$ cat src/rtl/moosic_pkg.sv
// Shared types and defaults for the moosic key loader: FSM state encoding,
// default key/chunk widths and the chunks-per-key helper.
package moosic_pkg;

  typedef enum logic [1:0] {
    IDLE  = 2'd0,
    LOAD  = 2'd1,
    CHECK = 2'd2
  } state_t;

  localparam int KEY_SIZE_DEF = 16;
  localparam int CHUNK_DEF    = 4;

  function automatic int nchunk(input int key_size, input int chunk);
    return key_size / chunk;
  endfunction

endpackage

$ cat src/rtl/moosic_prescaler.sv
// Reload-counter prescaler: emits a registered one-cycle tick every div+1
// enabled cycles, with the first tick on the first enabled cycle.
module moosic_prescaler #(
  parameter int DIV_WIDTH = 8
) (
  input  logic                 clk,
  input  logic                 rst_n,
  input  logic                 en,
  input  logic [DIV_WIDTH-1:0] div,
  output logic                 tick
);

  logic [DIV_WIDTH-1:0] cnt_reg;

  // Dropping the enable parks the counter at zero so a fresh run strobes at once.
  always_ff @(posedge clk) begin
    if (!rst_n) begin
      cnt_reg <= '0;
      tick    <= 1'b0;
    end else if (!en) begin
      cnt_reg <= '0;
      tick    <= 1'b0;
    end else if (cnt_reg == '0) begin
      cnt_reg <= div;
      tick    <= 1'b1;
    end else begin
      cnt_reg <= cnt_reg - {{(DIV_WIDTH-1){1'b0}}, 1'b1};
      tick    <= 1'b0;
    end
  end

endmodule

$ cat src/rtl/moosic_key_loader.sv
// Pin-side controller for the locked counter: assembles a key from chunks,
// commits it after an XOR checksum check, and gates the increment strobe.
module moosic_key_loader
  import moosic_pkg::*;
#(
  parameter int KEY_SIZE  = KEY_SIZE_DEF,
  parameter int CHUNK     = CHUNK_DEF,
  parameter int DIV_WIDTH = 8
) (
  input  logic                 clk,
  input  logic                 rst_n,
  input  logic                 start_i,
  input  logic                 chunk_valid_i,
  input  logic [CHUNK-1:0]     chunk_i,
  input  logic                 incr_req_i,
  input  logic [DIV_WIDTH-1:0] div_i,
  output logic [KEY_SIZE-1:0]  key_o,
  output logic                 key_valid_o,
  output logic                 busy_o,
  output logic                 err_o,
  output logic                 incr_o
);

  localparam int NCHUNK = nchunk(KEY_SIZE, CHUNK);
  localparam int CNT_W  = $clog2(NCHUNK + 1);

  state_t              state_reg;
  logic [KEY_SIZE-1:0] shadow_reg;
  logic [CNT_W-1:0]    count_reg;
  logic [CHUNK-1:0]    xor_reg;
  logic [KEY_SIZE-1:0] key_reg;
  logic                key_valid_reg;
  logic                err_reg;
  logic                presc_en;

  always_ff @(posedge clk) begin
    if (!rst_n) begin
      state_reg     <= IDLE;
      shadow_reg    <= '0;
      count_reg     <= '0;
      xor_reg       <= '0;
      key_reg       <= '0;
      key_valid_reg <= 1'b0;
      err_reg       <= 1'b0;
    end else if (start_i) begin
      // A restart wins over any same-cycle chunk; the old key stays on key_o.
      state_reg     <= LOAD;
      shadow_reg    <= '0;
      count_reg     <= '0;
      xor_reg       <= '0;
      key_valid_reg <= 1'b0;
      err_reg       <= 1'b0;
    end else if (chunk_valid_i) begin
      case (state_reg)
        LOAD: begin
          shadow_reg <= (shadow_reg << CHUNK) | KEY_SIZE'(chunk_i);
          xor_reg    <= xor_reg ^ chunk_i;
          count_reg  <= count_reg + CNT_W'(1);
          if (count_reg == CNT_W'(NCHUNK - 1)) state_reg <= CHECK;
        end
        CHECK: begin
          if (chunk_i == xor_reg) begin
            key_reg       <= shadow_reg;
            key_valid_reg <= 1'b1;
          end else begin
            err_reg <= 1'b1;
          end
          state_reg <= IDLE;
        end
        default: state_reg <= state_reg;
      endcase
    end
  end

  assign presc_en = incr_req_i && key_valid_reg && (state_reg == IDLE);

  moosic_prescaler #(
    .DIV_WIDTH(DIV_WIDTH)
  ) u_prescaler (
    .clk  (clk),
    .rst_n(rst_n),
    .en   (presc_en),
    .div  (div_i),
    .tick (incr_o)
  );

  assign key_o       = key_reg;
  assign key_valid_o = key_valid_reg;
  assign busy_o      = (state_reg != IDLE);
  assign err_o       = err_reg;

endmodule
$ cat config.mk
export PLATFORM = ihp-sg13g2
export DESIGN_NAME = moosic_key_loader
export DESIGN_NICKNAME = d
export VERILOG_FILES = /design/src/rtl/moosic_pkg.sv /design/src/rtl/moosic_prescaler.sv /design/src/rtl/moosic_key_loader.sv
export SDC_FILE = /design/constraint.sdc
export NUM_CORES = 1
export LEC_CHECK = 0
export BUFFER_PORTS_ARGS = -buffer_cell sg13g2_buf_2
export CELL_PAD_IN_SITES_DETAIL_PLACEMENT = 1
export CELL_PAD_IN_SITES_GLOBAL_PLACEMENT = 2
export CORE_ASPECT_RATIO = 1.1
export CORE_MARGIN = 20
export CORE_UTILIZATION = 39
export CTS_CLUSTER_DIAMETER = 100
export DETAILED_ROUTE_END_ITERATION = 7
export PLACE_DENSITY = 0.92
export SYNTH_ARGS = -nofsm -noshare
export SYNTH_HDL_FRONTEND = slang
export SYNTH_HIERARCHICAL = 1
export SYNTH_SLANG_ARGS = --single-unit
export TNS_END_PERCENT = 30
$ cat constraint.sdc
create_clock -name clk -period 1.5 [get_ports clk]
set_input_delay 0.225 -clock clk [delete_from_list [all_inputs] [get_ports clk]]
set_output_delay 0.225 -clock clk [all_outputs]
set_load 0.01 [all_outputs]
$ cat ihp-sg13g2_excerpts/config.mk
# Excerpt of ihp-sg13g2/config.mk
# The design's config.mk overrides what is set with ?=.
export DONT_USE_CELLS += \
sg13g2_lgcp_1 \
sg13g2_sighold \
sg13g2_slgcp_1 \
sg13g2_dfrbp_2
export CORE_MARGIN ?= 17.5
export PLACE_DENSITY ?= 0.65
export MIN_ROUTING_LAYER    ?= Metal2
export MAX_ROUTING_LAYER    ?= Metal5
$ cat ihp-sg13g2_excerpts/tech.lef
# Excerpt of ihp-sg13g2/lef/sg13g2_tech.lef
LAYER Metal2
  TYPE ROUTING ;
  DIRECTION VERTICAL ;
  PITCH 0.48 ;
  WIDTH 0.20 ;
END Metal2
LAYER Metal3
  TYPE ROUTING ;
  DIRECTION HORIZONTAL ;
  PITCH 0.42 ;
  WIDTH 0.20 ;
END Metal3
LAYER Metal4
  TYPE ROUTING ;
  DIRECTION VERTICAL ;
  PITCH 0.48 ;
  WIDTH 0.20 ;
END Metal4
LAYER Metal5
  TYPE ROUTING ;
  DIRECTION HORIZONTAL ;
  PITCH 0.42 ;
  WIDTH 0.20 ;
END Metal5
# Excerpt of ihp-sg13g2/lef/sg13g2_stdcell.lef
SITE CoreSite
  CLASS CORE ;
  SIZE 0.48 BY 3.78 ;
END CoreSite
$ cat ihp-sg13g2_excerpts/setRC.tcl
# Excerpt of ihp-sg13g2/setRC.tcl
# kohm/um and pF/um, for estimates until the routed wires are extracted.
set_layer_rc -layer Metal2 -resistance 2.53519E-03 -capacitance 1.69121E-04
set_layer_rc -layer Metal3 -resistance 1.54329E-03 -capacitance 1.82832E-04
set_layer_rc -layer Metal4 -resistance 6.31424E-04 -capacitance 1.66454E-04
set_layer_rc -layer Metal5 -resistance 6.84051E-04 -capacitance 8.57431E-05
set_wire_rc -signal -resistance 2.07259E-03 -capacitance 1.73072E-04
set_wire_rc -clock -resistance 2.48603E-03 -capacitance 1.44812E-04
$ cat ihp-sg13g2_excerpts/cells.lib
/* Parts of the Liberty data used for synthesis and timing (excerpt, values as in the source). It
   holds, for a selection of cell families, the type with the most instances after synthesis (run
   1). It also covers part of the worst setup path after layout (run 1). Some of that path's arcs
   have their delay table, with only the index points near the path's slews and loads. Where several
   tables fit an arc's edges, the slowest sets its delay; tables that set no delay on this path are
   left out. Everything else is left out. */
/* ihp-sg13g2/lib/sg13g2_stdcell_typ_1p20V_25C.lib */
library (sg13g2_stdcell_typ_1p20V_25C) {
  delay_model : table_lookup;
  capacitive_load_unit (1,pf);
  leakage_power_unit : "1pW";
  time_unit : "1ns";
  voltage_unit : "1V";
  nom_temperature : 25;
  nom_voltage : 1.2;
  operating_conditions (sg13g2_stdcell_typ_1p20V_25C) {
    process : 1;
    temperature : 25;
    voltage : 1.2;
  }
  lu_table_template (TIMING_DELAY_7x7ds1) {
    variable_1 : input_net_transition;
    variable_2 : total_output_net_capacitance;
  }
  cell (sg13g2_a21oi_1) {
    area : 9.072;
    cell_leakage_power : 114.477;
    pin (Y) {
      direction : "output";
      function : "!((A1*A2)+B1)";
    }
    pin (A1) {
      direction : "input";
      capacitance : 0.00301392;
      rise_capacitance : 0.00298592;
      fall_capacitance : 0.00304192;
    }
    pin (A2) {
      direction : "input";
      capacitance : 0.00304949;
      rise_capacitance : 0.00309582;
      fall_capacitance : 0.00300316;
    }
    pin (B1) {
      direction : "input";
      capacitance : 0.00287829;
      rise_capacitance : 0.0029488;
      fall_capacitance : 0.00280779;
    }
  }
  cell (sg13g2_and2_1) {
    area : 9.072;
    cell_leakage_power : 137.61;
    pin (X) {
      direction : "output";
      function : "(A*B)";
    }
    pin (A) {
      direction : "input";
      capacitance : 0.00254256;
      rise_capacitance : 0.00254437;
      fall_capacitance : 0.00254074;
    }
    pin (B) {
      direction : "input";
      capacitance : 0.00253612;
      rise_capacitance : 0.0025895;
      fall_capacitance : 0.00248274;
    }
  }
  cell (sg13g2_dfrbpq_1) {
    area : 48.9888;
    cell_leakage_power : 510.516;
    pin (Q) {
      direction : "output";
      function : "IQ";
      timing () {
        related_pin : "CLK";
        timing_sense : non_unate;
        timing_type : rising_edge;
        cell_rise (TIMING_DELAY_7x7ds1) {
          index_1 ("0.0186, 0.0966");
          index_2 ("0.001, 0.0234");
          values ( \
            "0.156312, 0.221556", \
            "0.193883, 0.259702" \
          );
        }
      }
    }
    pin (CLK) {
      direction : "input";
      capacitance : 0.00276968;
      rise_capacitance : 0.00296935;
      fall_capacitance : 0.00253673;
    }
    pin (D) {
      direction : "input";
      capacitance : 0.00141962;
      rise_capacitance : 0.00140953;
      fall_capacitance : 0.00142972;
    }
    pin (RESET_B) {
      direction : "input";
      capacitance : 0.00508666;
      rise_capacitance : 0.00509659;
      fall_capacitance : 0.00507838;
    }
    ff (IQ,IQN) {
      clear : "RESET_B'";
      clocked_on : "CLK";
      next_state : "D";
    }
  }
  cell (sg13g2_nand2_1) {
    area : 7.2576;
    cell_leakage_power : 81.2456;
    pin (Y) {
      direction : "output";
      function : "!(A*B)";
    }
    pin (A) {
      direction : "input";
      capacitance : 0.00288593;
      rise_capacitance : 0.00292764;
      fall_capacitance : 0.00284422;
    }
    pin (B) {
      direction : "input";
      capacitance : 0.00297812;
      rise_capacitance : 0.00309603;
      fall_capacitance : 0.0028602;
    }
  }
  cell (sg13g2_nand4_1) {
    area : 10.8864;
    pin (Y) {
      direction : "output";
      function : "!(A*B*C*D)";
      timing () {
        related_pin : "D";
        timing_sense : negative_unate;
        timing_type : combinational;
        cell_fall (TIMING_DELAY_7x7ds1) {
          index_1 ("0.0186, 0.0966");
          index_2 ("0.001, 0.0234");
          values ( \
            "0.0829563, 0.26089", \
            "0.108794, 0.289985" \
          );
        }
      }
    }
    pin (A) {
      direction : "input";
      capacitance : 0.00287103;
      rise_capacitance : 0.00290247;
      fall_capacitance : 0.00283958;
    }
    pin (B) {
      direction : "input";
      capacitance : 0.00301034;
      rise_capacitance : 0.00310698;
      fall_capacitance : 0.00291369;
    }
    pin (C) {
      direction : "input";
      capacitance : 0.00302907;
      rise_capacitance : 0.00313842;
      fall_capacitance : 0.00291972;
    }
    pin (D) {
      direction : "input";
      capacitance : 0.00299934;
      rise_capacitance : 0.00312127;
      fall_capacitance : 0.00287742;
    }
  }
  cell (sg13g2_nor3_2) {
    area : 16.3296;
    pin (Y) {
      direction : "output";
      function : "!(A+B+C)";
      timing () {
        related_pin : "C";
        timing_sense : negative_unate;
        timing_type : combinational;
        cell_rise (TIMING_DELAY_7x7ds1) {
          index_1 ("0.174, 0.3294, 0.6408");
          index_2 ("0.001, 0.0468, 0.078");
          values ( \
            "0.0837911, 0.313448, 0.451341", \
            "0.103388, 0.372808, 0.514885", \
            "0.131708, 0.469908, 0.631673" \
          );
        }
      }
    }
    pin (A) {
      direction : "input";
      capacitance : 0.00575969;
      rise_capacitance : 0.00569391;
      fall_capacitance : 0.00582547;
    }
    pin (B) {
      direction : "input";
      capacitance : 0.0057518;
      rise_capacitance : 0.00575015;
      fall_capacitance : 0.00575344;
    }
    pin (C) {
      direction : "input";
      capacitance : 0.00557185;
      rise_capacitance : 0.00574315;
      fall_capacitance : 0.00540054;
    }
  }
  cell (sg13g2_xnor2_1) {
    area : 14.5152;
    pin (Y) {
      direction : "output";
      function : "!(A^B)";
      timing () {
        related_pin : "A";
        timing_sense : positive_unate;
        timing_type : combinational;
        when : "B";
        cell_rise (TIMING_DELAY_7x7ds1) {
          index_1 ("0.0186, 0.0966");
          index_2 ("0.001, 0.0234, 0.039");
          values ( \
            "0.0729248, 0.140903, 0.184162", \
            "0.10391, 0.172873, 0.216345" \
          );
        }
      }
    }
    pin (A) {
      direction : "input";
      capacitance : 0.00562179;
      rise_capacitance : 0.00565498;
      fall_capacitance : 0.0055886;
    }
    pin (B) {
      direction : "input";
      capacitance : 0.00508831;
      rise_capacitance : 0.00510961;
      fall_capacitance : 0.00506701;
    }
  }
}
* Cells and area after synthesis (run 1), for the excerpt's cell types
Instances and area:
- dfrbpq_1 | count 52, area 2547.4 µm²
- nand2_1 | count 36, area 261.3 µm²
- and2_1 | count 33, area 299.4 µm²
- a21oi_1 | count 23, area 208.7 µm²
- xnor2_1 | count 10, area 145.2 µm²
- nand4_1 | count 2, area 21.8 µm²
- nor3_2 | count 1, area 16.3 µm²
- types not in the excerpt (22) | count 93, area 987.0 µm²
- all cells | count 250, area 4487.0 µm²

* Worst setup path after layout (run 1), arc by arc
With extracted wires. A load is pins plus wire; the timer also models wire resistance, so a delay can differ from the table's value at that load.
Launch: kind register to register, launch clock arrival 0.2369 ns
Arcs:
- dfrbpq_1 | arc CLK->Q, edges rise->rise, input wire delay 0.0000 ns, slew at the input 0.0534 ns, fanout 2, output load 0.0153 pF, arc delay 0.2148 ns, output arrival 0.4517 ns
- xnor2_1 | arc A->Y, edges rise->rise, input wire delay 0.0002 ns, slew at the input 0.0704 ns, fanout 1, output load 0.0042 pF, arc delay 0.1032 ns, output arrival 0.5550 ns
- nand4_1 | arc D->Y, edges rise->fall, input wire delay 0.0000 ns, slew at the input 0.0670 ns, fanout 3, output load 0.0174 pF, arc delay 0.2306 ns, output arrival 0.7856 ns
- nor3_2 | arc C->Y, edges fall->rise, input wire delay 0.0003 ns, slew at the input 0.2192 ns, fanout 2, output load 0.0063 pF, arc delay 0.1174 ns, output arrival 0.9033 ns
- buf_2 | arc A->X, edges rise->rise, input wire delay 0.0000 ns, slew at the input 0.1030 ns, fanout 4, output load 0.0268 pF, arc delay 0.1354 ns, output arrival 1.0388 ns
- buf_2 | arc A->X, edges rise->rise, input wire delay 0.0005 ns, slew at the input 0.0657 ns, fanout 8, output load 0.0485 pF, arc delay 0.1515 ns, output arrival 1.1907 ns
- mux2_1 | arc S->X, edges rise->fall, input wire delay 0.0006 ns, slew at the input 0.1057 ns, fanout 1, output load 0.0043 pF, arc delay 0.1841 ns, output arrival 1.3753 ns
At the end point: data arrival time 1.3754 ns, required time 1.6169 ns, path slack 0.2416 ns

==> results.md, run 1 <==
* Crit path kind: flip-flop to flip-flop
* Synth warn at 4
* CTS tree: built
* Worst-Margin Slew at around 0.35 ns
* Final Slew Violations at 0
* Layout Skew at 0.00743 ns
* Post-layout min period at between 1 and 1.5 ns
* Outcome: finished clean
* Share of the synthesized area in the top cell type at 0.568
* Grt total ovfl at 0
* Worst Path Max Fanout at 8
* Core Rows at 29
* Mapped Area at ~4500 um^2
* Placed instance area at between 5000 and 6000 um^2
* Max VDD drop at ~4700 uV
* Unrepaired setup endpoints after global routing: no
* Largest net degree at the start of global routing at 9
* Post-DP HPWL at 6000 um
* DIE AREA at 21,700 um^2
* Max transition margin at 0.862
* Clock Latency Late Sink at between 0.2 and 0.25 ns
* Share of layout cells above drive strength 1 at 0.155
* Critical path startpoint category: flip-flop
* Metal4 Routed Length at just under 90 um
* Fin crit share at 0.839
* Seq cells post-synth at 52
* Final instance area at ~5300 um^2
* 1st-pass router iterations at 4
* Combinational power share at 0.035
* Starting Density at 0.402
* H-tree depth at 3
* Detailed-route wire length per cell at 21.5 um
* Die X at between 100 and 150 um
* Sequential element share of the synthesized area at 0.568
* 1st-iter DRT viols at 67
* Initial antenna violation count at 0
* Placer Congestion at between 0.4 and 0.5
* PwrDens at roughly 470 nW/um^2
* Hold_buf cts at 0
* Area Growth Syn to Fin at 19.1%
* Worst EP required at 1.62 ns
* Worst hold slack at 0.169 ns
* Total track usage at 0.0501
* Die Ht at ~150 um
* Root buffer cell: buf_4
* WL Metal3 at about 2800 um
* Clock Power Share at 0.212
* Post-route ant nets at 0
* Syn avg cell area at between 15 and 20 um^2
* Port bufs at 36
* Core area at between 10,000 and 15,000 um^2
* Tap cells at 0
* DRT Metal2 WL at between 4000 and 5000 um
* I/O pin count at 37
* Post-CTS Setup Bufs at 0
* Critical Path AT at ~1.4 ns
* Clock transition at path regs at 0.05 ns
* Synth Flop Type: dfrbpq_1
* Routed WL at 7630 um
* Post-Place Worst Slack at roughly 0.14 ns
* Setup TNS at 0 ns
* Fmax at 795 MHz
* Yosys top cell by area: dfrbpq_1
* Worst setup margin at roughly 0.24 ns
* Residual DRC at 0
* Net Sw Power at about 360 uW
* Vias per cell at 5.02
* Clk sinks at between 50 and 60
* Part of the power in registers at 0.753
* Synth area leaders: dfrbpq_1 (57%), and2_1 (6.7%), nand2_1 (5.8%)
* Internal at 2.13 mW
* Yosys cell types at 29
* Num CTS Buffers at 9
* Final hold vios at 0
* PostCTS Resize Cnt at 0
* Total power at about 2.5 mW
* Max-cap violations at 0
* Layout net count at ~370
* First-pass GRT wire length at approximately 12,000 um
* Ant. Diodes at 0
* Gate Count Post-Synth at 250
* Number of global-route vias before repair at just under 2k
* Final setup fails at 0
* CP endpoint kind: flip-flop
* Fillers at between 700 and 800
* Pins over their fanout limit at 0
* Most frequent cells in the layout: dfrbpq_1 (52), tiehi (52), buf_2 (38)
* Leakage at 348 nW
* Vias at roughly 1.8k
* Min-delay worst type: input port to flip-flop
* Net Sw Frac at 0.144
* Maximum clock path buffer count at 2
==> layout make-up <==
class,count,area (um^2),share of cell area
Sequential cell,52,2550,0.477
Multi-Input combinational cell,170,1730,0.325
Clock buffer,9,131,0.0244
Clock inverter,4,21.8,0.00407
Timing Repair Buffer,55,468,0.0876
Tie cell,52,377,0.0706
Inverter,12,65.3,0.0122
==> per-stage QoR <==
step | utilization | cells
finish | 0.479 | 354
detailed placement | 0.466 | 341
CTS | 0.479 | 354
global route | 0.479 | 354
floorplan | - | 300
global placement | 0.466 | 341
==> synth_stat cells (2+ instances only) <==
master / count
nor3_1: 8
a21oi_1: 23
mux2_2: 6
nand3b_1: 2
or4_1: 4
inv_1: 12
buf_1: 12
and2_1: 33
or2_1: 2
tiehi: 2
nor4_1: 2
xnor2_1: 10
nor2b_1: 2
nand4_1: 2
nand2_1: 36
dfrbpq_1: 52
a221oi_1: 2
nor2_1: 16
mux2_1: 10
o21ai_1: 5
==> metal layers <==
layer   share of wire  global-route usage  up-vias
Metal2           0.62               0.142      749
Metal4          0.012                   0        0
Metal5              0                   0        -
Metal1              -                   -     1019
Metal3           0.37              0.0665       10
==> power groups by stage <==
stage          Clock [mW]  Sequential [mW]  Combinational, mW
2_1_floorplan           0             1.90             0.0535
3_3_place_gp            0             1.91             0.0841
3_5_place_dp            0             1.91             0.0855
4_1_cts             0.551             1.88             0.0861
5_1_grt             0.604             1.87              0.100
6_report            0.529             1.88             0.0871
==> critical path: stages (launching register included) <==
cell	delay, ns
dfrbpq_1	0.21
xnor2_1	0.10
nand4_1	0.23
nor3_2	0.12
buf_2	0.14
buf_2	0.15
mux2_1	0.18
==> path summary, 6_finish.rpt <==
path                                                          end                        start  cells past startpoint  slack [ns]
worst max-delay path                       key_o[10]$_SDFFE_PN0P_      xor_reg[2]$_SDFFE_PP0P_                      6        0.24
worst min register to register        shadow_reg[12]$_SDFFE_PP0P_  shadow_reg[12]$_SDFFE_PP0P_                      2        0.30
worst max register to register             key_o[10]$_SDFFE_PN0P_      xor_reg[2]$_SDFFE_PP0P_                      6        0.24
worst min-delay path            u_prescaler/cnt_reg[3]$_SDFF_PN0_                     div_i[3]                      3        0.17
==> logic make-up after synthesis <==
| logic type | share of synthesized area |
|---|---|
| AO/OA/AOI/OAI | 0.0659 |
| flip-flops | 0.568 |
| multiplexers | 0.0671 |
| other | 0.00323 |
| AND/OR/NAND/NOR | 0.218 |
| buffers and inverters | 0.0425 |
| XOR/XNOR | 0.0356 |
Power figures use the tool's default switching activity.
==> run 2: changes to the inputs <==
==> constraint.sdc (replaced) <==
create_clock -name clk -period 1.3 [get_ports clk]
set_input_delay 0.195 -clock clk [delete_from_list [all_inputs] [get_ports clk]]
set_output_delay 0.195 -clock clk [all_outputs]
set_load 0.01 [all_outputs]
==> run 2 against run 1 <==
Clock skew fell by 0.0025 ns. Highest routed layer unchanged. First-iteration DRC count increased by 3.0%. Via count about the same. Hold slack got worse by 0.033 ns. Utilization rose by 0.31 points.
==> results.md, run 2 (synthesis results as in run 1) <==
* DIE AREA at 21,700 um^2 (unchanged)
* Starting Density at 0.402 (unchanged)
* Routed WL at 7530 um (was 7630 um)
* Critical path startpoint category: flip-flop (unchanged)
* Largest net degree at the start of global routing at 9 (unchanged)
* Die X at 142 um (unchanged)
* Min-delay worst type: input port to flip-flop (unchanged)
* PwrDens at 534 nW/um^2 (was 467 nW/um^2)
* Root buffer cell: buf_4 (unchanged)
* Maximum clock path buffer count at 2 (unchanged)
* Max transition margin at 0.851 (was 0.862)
* Total track usage at 0.0503 (was 0.0501)
* Clock Latency Late Sink at 0.24 ns (about the same)
* Initial antenna violation count at 0 (unchanged)
* Post-layout min period at 1.18 ns (was 1.26 ns)
* Area Growth Syn to Fin at 19.9% (was 19.1%)
* Reg2Reg Depth at 6 (unchanged)
* Layout Skew at 0.00488 ns (was 0.00743 ns)
* Ant. Diodes at 0 (unchanged)
* Residual DRC at 0 (unchanged)
* Layout net count at 373 (was 369)
* CTS tree: built (unchanged)
* Worst hold slack at 0.136 ns (was 0.169 ns)
* Max-cap violations at 0 (unchanged)
* PostCTS Resize Cnt at 0 (unchanged)
* 1st-pass router iterations at 4 (unchanged)
* Leakage at 346 nW (was 348 nW)
* Clk sinks at 52 (unchanged)
* Tap cells at 0 (unchanged)
* Slowest stage delay, CP at 0.21 ns (was 0.23 ns)
* Worst EP required at 1.42 ns (was 1.62 ns)
* CP Cell Sequence: xnor2_1 -> nand4_1 -> nor3_2 -> buf_2 -> buf_4 -> mux2_1 (was xnor2_1 -> nand4_1 -> nor3_2 -> buf_2 -> buf_2 -> mux2_1)
* Setup TNS at 0 ns (unchanged)
* Core area at 11,200 um^2 (unchanged)
* Worst hold stages at 3 (unchanged)
* 1st-iter DRT viols at 69 (was 67)
* Post-route ant nets at 0 (unchanged)
* Fin crit share at 0.907 (was 0.839)
* Final setup fails at 0 (unchanged)
* Final hold vios at 0 (unchanged)
* Die Ht at 152 um (unchanged)
* Port bufs at 36 (unchanged)
* Post-DP HPWL at 5950 um (was 6000 um)
* Crit path kind: flip-flop to flip-flop (unchanged)
* Metal4 Routed Length at 7 um (was 89 um)
* CP endpoint kind: flip-flop (unchanged)
* Number of global-route vias before repair at 1,999 (was 1,971)
* Critical Path AT at 1.30 ns (was 1.38 ns)
* WL Metal3 at 2810 um (was 2830 um)
* H-tree depth at 3 (unchanged)
* DRT Metal2 WL at 4710 um (about the same)
* Max VDD drop at 5690 uV (was 4700 uV)
* Clock transition at path regs at 0.05 ns (about the same)
* Grt total ovfl at 0 (unchanged)
* Detailed-route wire length per cell at 21.0 um (was 21.5 um)
* Hold_buf cts at 0 (unchanged)
* Post-CTS Setup Bufs at 0 (unchanged)
* First-pass GRT wire length at 12,200 um (was 12,100 um)
* Worst Path Max Fanout at 7 (was 8)
* Fmax at 848 MHz (was 795 MHz)
* Worst-Margin Slew at 0.375 ns (was 0.346 ns)
* Vias at 1,777 (was 1,778)
* Pins over their fanout limit at 0 (unchanged)
* Outcome: finished clean (unchanged)
* Core Rows at 29 (unchanged)
* Placer Congestion at 0.471 (about the same)
* Share of layout cells above drive strength 1 at 0.154 (was 0.155)
* Critical path's slowest cell: dfrbpq_1 (was nand4_1)
* Final Slew Violations at 0 (unchanged)
* Most frequent cells in the layout: dfrbpq_1 (52), tiehi (52), buf_2 (37) (was dfrbpq_1 (52), tiehi (52), buf_2 (38))
* Unrepaired setup endpoints after global routing: no (unchanged)
* Vias per cell at 4.96 (was 5.02)
* I/O pin count at 37 (unchanged)
* Num CTS Buffers at 9 (unchanged)
==> run 2: cell count changes in the layout (fill, tap and decap cells not counted) <==
cell	change
buf_4	+1
buf_2	-1
buf_1	+4
==> run 2: power by group <==
group	total, mW	internal [mW]	switching (mW)
sequential	2.17	2.16	0.00416
clock	0.604	0.264	0.339
combinational	0.103	0.0365	0.0664
==> run 2: layout make-up <==
class	instances	area [um^2]
inverters	12	65.3
clock buffers	9	131
fillers	785	5780
clock inverters	4	21.8
repair buffers	59	503
flip-flops and latches	52	2550
multi-input cells	170	1730
tie cells	52	377
==> run 2: worst max-delay path, delay by kind of cell (launching register included) <==
kind                   cells  cell delay, ns
multiplexers               1            0.16
flip-flops                 1            0.21
buffers and inverters      2            0.27
AND/OR/NAND/NOR            2            0.31
XOR/XNOR                   1            0.12
==> run 2: metrics by stage <==
| step | total power, mW | area (um^2) | setup WS [ns] | std cells | utilization |
|---|---|---|---|---|---|
| floorplan | 2.26 | 4850 | 0.136 | 300 | - |
| global placement | 2.30 | 5230 | 0.0912 | 345 | 0.469 |
| detailed placement | 2.30 | 5230 | 0.0344 | 345 | 0.469 |
| CTS | 2.90 | 5380 | 0.0867 | 358 | 0.482 |
| global route | 2.97 | 5380 | 0.0239 | 358 | 0.482 |
| finish | 2.87 | 5380 | 0.121 | 358 | 0.482 |
==> run 2: final timing paths <==
kind                                         startpoint                                 to  slack [ns]
worst max register to register  xor_reg[0]$_SDFFE_PP0P_              key_o[9]$_SDFFE_PN0P_        0.12
worst min-delay path                           div_i[2]  u_prescaler/cnt_reg[2]$_SDFF_PN0_        0.14
worst min register to register       err_o$_SDFFE_PP0P_                 err_o$_SDFFE_PP0P_        0.30
worst max-delay path            xor_reg[0]$_SDFFE_PP0P_              key_o[9]$_SDFFE_PN0P_        0.12
==> run 2: routing by layer <==
metal | track usage | up-vias | part of all wire
Metal5 | 0 | - | 0
Metal4 | 0 | 0 | 0.00093
Metal3 | 0.0673 | 4 | 0.37
Metal2 | 0.142 | 750 | 0.63
Metal1 | - | 1023 | -
==> run 3: changes to the inputs <==
--- a/config.mk
+++ b/config.mk
@@ -14,6 +14,7 @@
 export CTS_CLUSTER_DIAMETER = 100
 export DETAILED_ROUTE_END_ITERATION = 7
 export PLACE_DENSITY = 0.92
+export REMOVE_ABC_BUFFERS = 1
 export SYNTH_ARGS = -nofsm -noshare
 export SYNTH_HDL_FRONTEND = slang
 export SYNTH_HIERARCHICAL = 1
==> run 3 against run 2 <==
Sequential share of layout area about the same. Clock skew about the same. Critical path depth is the same. Flip-flop and latch count is the same. Register-to-register slack about the same. Largest cell class unchanged. First-iteration DRC count is 41% higher.
==> results.md, run 3 (synthesis results as in run 1) <==
* DIE AREA at 21,700 um^2 (unchanged)
* Max transition margin at 0.843 (was 0.851)
* Worst Path Max Fanout at 8 (was 7)
* Share of layout cells above drive strength 1 at 0.157 (was 0.154)
* Layout Skew at 0.00521 ns (was 0.00488 ns)
* Num CTS Buffers at 9 (unchanged)
* Tap cells at 0 (unchanged)
* Net Sw Frac at 0.147 (was 0.143)
* Maximum clock path buffer count at 2 (unchanged)
* Post-DP HPWL at 5940 um (was 5950 um)
* PwrDens at 537 nW/um^2 (was 534 nW/um^2)
* Net Sw Power at 425 uW (was 410 uW)
* Internal at 2.46 mW (about the same)
* Worst setup margin at 0.129 ns (was 0.121 ns)
* Port bufs at 36 (unchanged)
* Routed WL at 7630 um (was 7530 um)
* Root buffer cell: buf_4 (unchanged)
* Clk sinks at 52 (unchanged)
* Outcome: finished clean (unchanged)
* Hold_buf cts at 0 (unchanged)
* Total power at 2.89 mW (was 2.87 mW)
* Worst EP required at 1.43 ns (was 1.42 ns)
* Critical Path AT at 1.30 ns (about the same)
* Final setup fails at 0 (unchanged)
* I/O pin count at 37 (unchanged)
* Part of the power in registers at 0.750 (was 0.754)
* Critical path startpoint category: flip-flop (unchanged)
* Max-cap violations at 0 (unchanged)
* Final core utilization at 0.483 (was 0.482)
* Layout net count at 372 (was 373)
* Area Growth Syn to Fin at 20.0% (was 19.9%)
* CTS tree: built (unchanged)
* Total track usage at 0.0511 (was 0.0503)
* Detailed-route wire length per cell at 21.4 um (was 21.0 um)
* Clock transition at path regs at 0.05 ns (about the same)
* Residual DRC at 0 (unchanged)
* Clock Latency Late Sink at 0.24 ns (about the same)
* Vias per cell at 5.13 (was 4.96)
* Largest net degree at the start of global routing at 9 (unchanged)
* Leakage at 346 nW (about the same)
* Fin crit share at 0.901 (was 0.907)
* Die X at 142 um (unchanged)
* Min-delay worst type: input port to flip-flop (unchanged)
* Pins over their fanout limit at 0 (unchanged)
* Post-route ant nets at 0 (unchanged)
* Final Non-Filler Cells at 357 (was 358)
* Placer Congestion at 0.475 (was 0.471)
* Post-Place Worst Slack at 0.0856 ns (was 0.0344 ns)
* Grt total ovfl at 0 (unchanged)
* Fmax at 854 MHz (was 848 MHz)
* Most frequent cells in the layout: dfrbpq_1 (52), tiehi (52), buf_2 (38) (was dfrbpq_1 (52), tiehi (52), buf_2 (37))
* Die Ht at 152 um (unchanged)
* Post-layout min period at 1.17 ns (was 1.18 ns)
* Final hold vios at 0 (unchanged)
* Initial antenna violation count at 0 (unchanged)
* Max VDD drop at 11,600 uV (was 5690 uV)
* Placed instance area at 5230 um^2 (about the same)
* 1st-pass router iterations at 4 (unchanged)
* Number of global-route vias before repair at 1,971 (was 1,999)
* Ant. Diodes at 0 (unchanged)
* Final instance area at 5380 um^2 (about the same)
* Fillers at 786 (was 785)
* CP endpoint kind: flip-flop (unchanged)
* Placed cell count at 344 (was 345)
* Combinational power share at 0.036 (about the same)
* PostCTS Resize Cnt at 0 (unchanged)
* Post-CTS Setup Bufs at 0 (unchanged)
* 1st-iter DRT viols at 97 (was 69)
* Starting Density at 0.402 (unchanged)
* First-pass GRT wire length at 12,300 um (was 12,200 um)
* Core area at 11,200 um^2 (unchanged)
* Clock Power Share at 0.214 (was 0.210)
* Final Slew Violations at 0 (unchanged)
* Vias at 1,833 (was 1,777)
* Unrepaired setup endpoints after global routing: no (unchanged)
* Core Rows at 29 (unchanged)
* Crit path kind: flip-flop to flip-flop (unchanged)
* H-tree depth at 3 (unchanged)
* Worst-Margin Slew at 0.393 ns (was 0.375 ns)
==> run 3: stage by stage <==
step,hold WS [ns],setup TNS (ns)
after global placement,0.277,0
final,0.134,0
after floorplan,0.277,-0.0975
after detailed placement,0.280,0
after global routing,0.121,0
after CTS,0.123,0
==> run 3: path summary, 6_finish.rpt <==
check	startpoint	endpoint	slack, ns	cells after the start
setup / recovery	xor_reg[0]$_SDFFE_PP0P_	key_o[13]$_SDFFE_PN0P_	0.13	6
hold / removal	div_i[3]	u_prescaler/cnt_reg[3]$_SDFF_PN0_	0.13	3
setup reg to reg	xor_reg[0]$_SDFFE_PP0P_	key_o[13]$_SDFFE_PN0P_	0.13	6
hold reg to reg	err_o$_SDFFE_PP0P_	err_o$_SDFFE_PP0P_	0.30	2
==> run 3: critical path, cell delays in order (launching register included) <==
cell and delay [ns]:
dfrbpq_1 0.22, xnor2_1 0.11, nand4_1 0.16, nor3_2 0.12
buf_8 0.12, buf_1 0.14, mux2_1 0.18
==> run 3: metal layers <==
layer / vias up / global-route usage / wire length, um
Metal5: - / 0 / 0
Metal4: 0 / 0 / 31
Metal3: 12 / 0.0718 / 3090
Metal2: 798 / 0.140 / 4510
Metal1: 1023 / - / -
==> run 3: cell type report <==
class                      count  area (um^2)  area share
clock buffer                   9          131      0.0243
clock inverter                 4         21.8     0.00404
inverter                      12         65.3      0.0121
multi-input combinational    170         1730       0.322
sequential                    52         2550       0.473
tie                           52          377      0.0701
timing repair buffer          58          506      0.0940
==> run 3: power by group through the flow <==
stage                     sequential, mW  combinational (mW)  clock, mW
after detailed placement            2.20               0.102          0
after global routing                2.16               0.119      0.705
after CTS                           2.16               0.103      0.648
final                               2.17               0.104      0.618
after floorplan                     2.20              0.0502          0
after global placement              2.20              0.0997          0
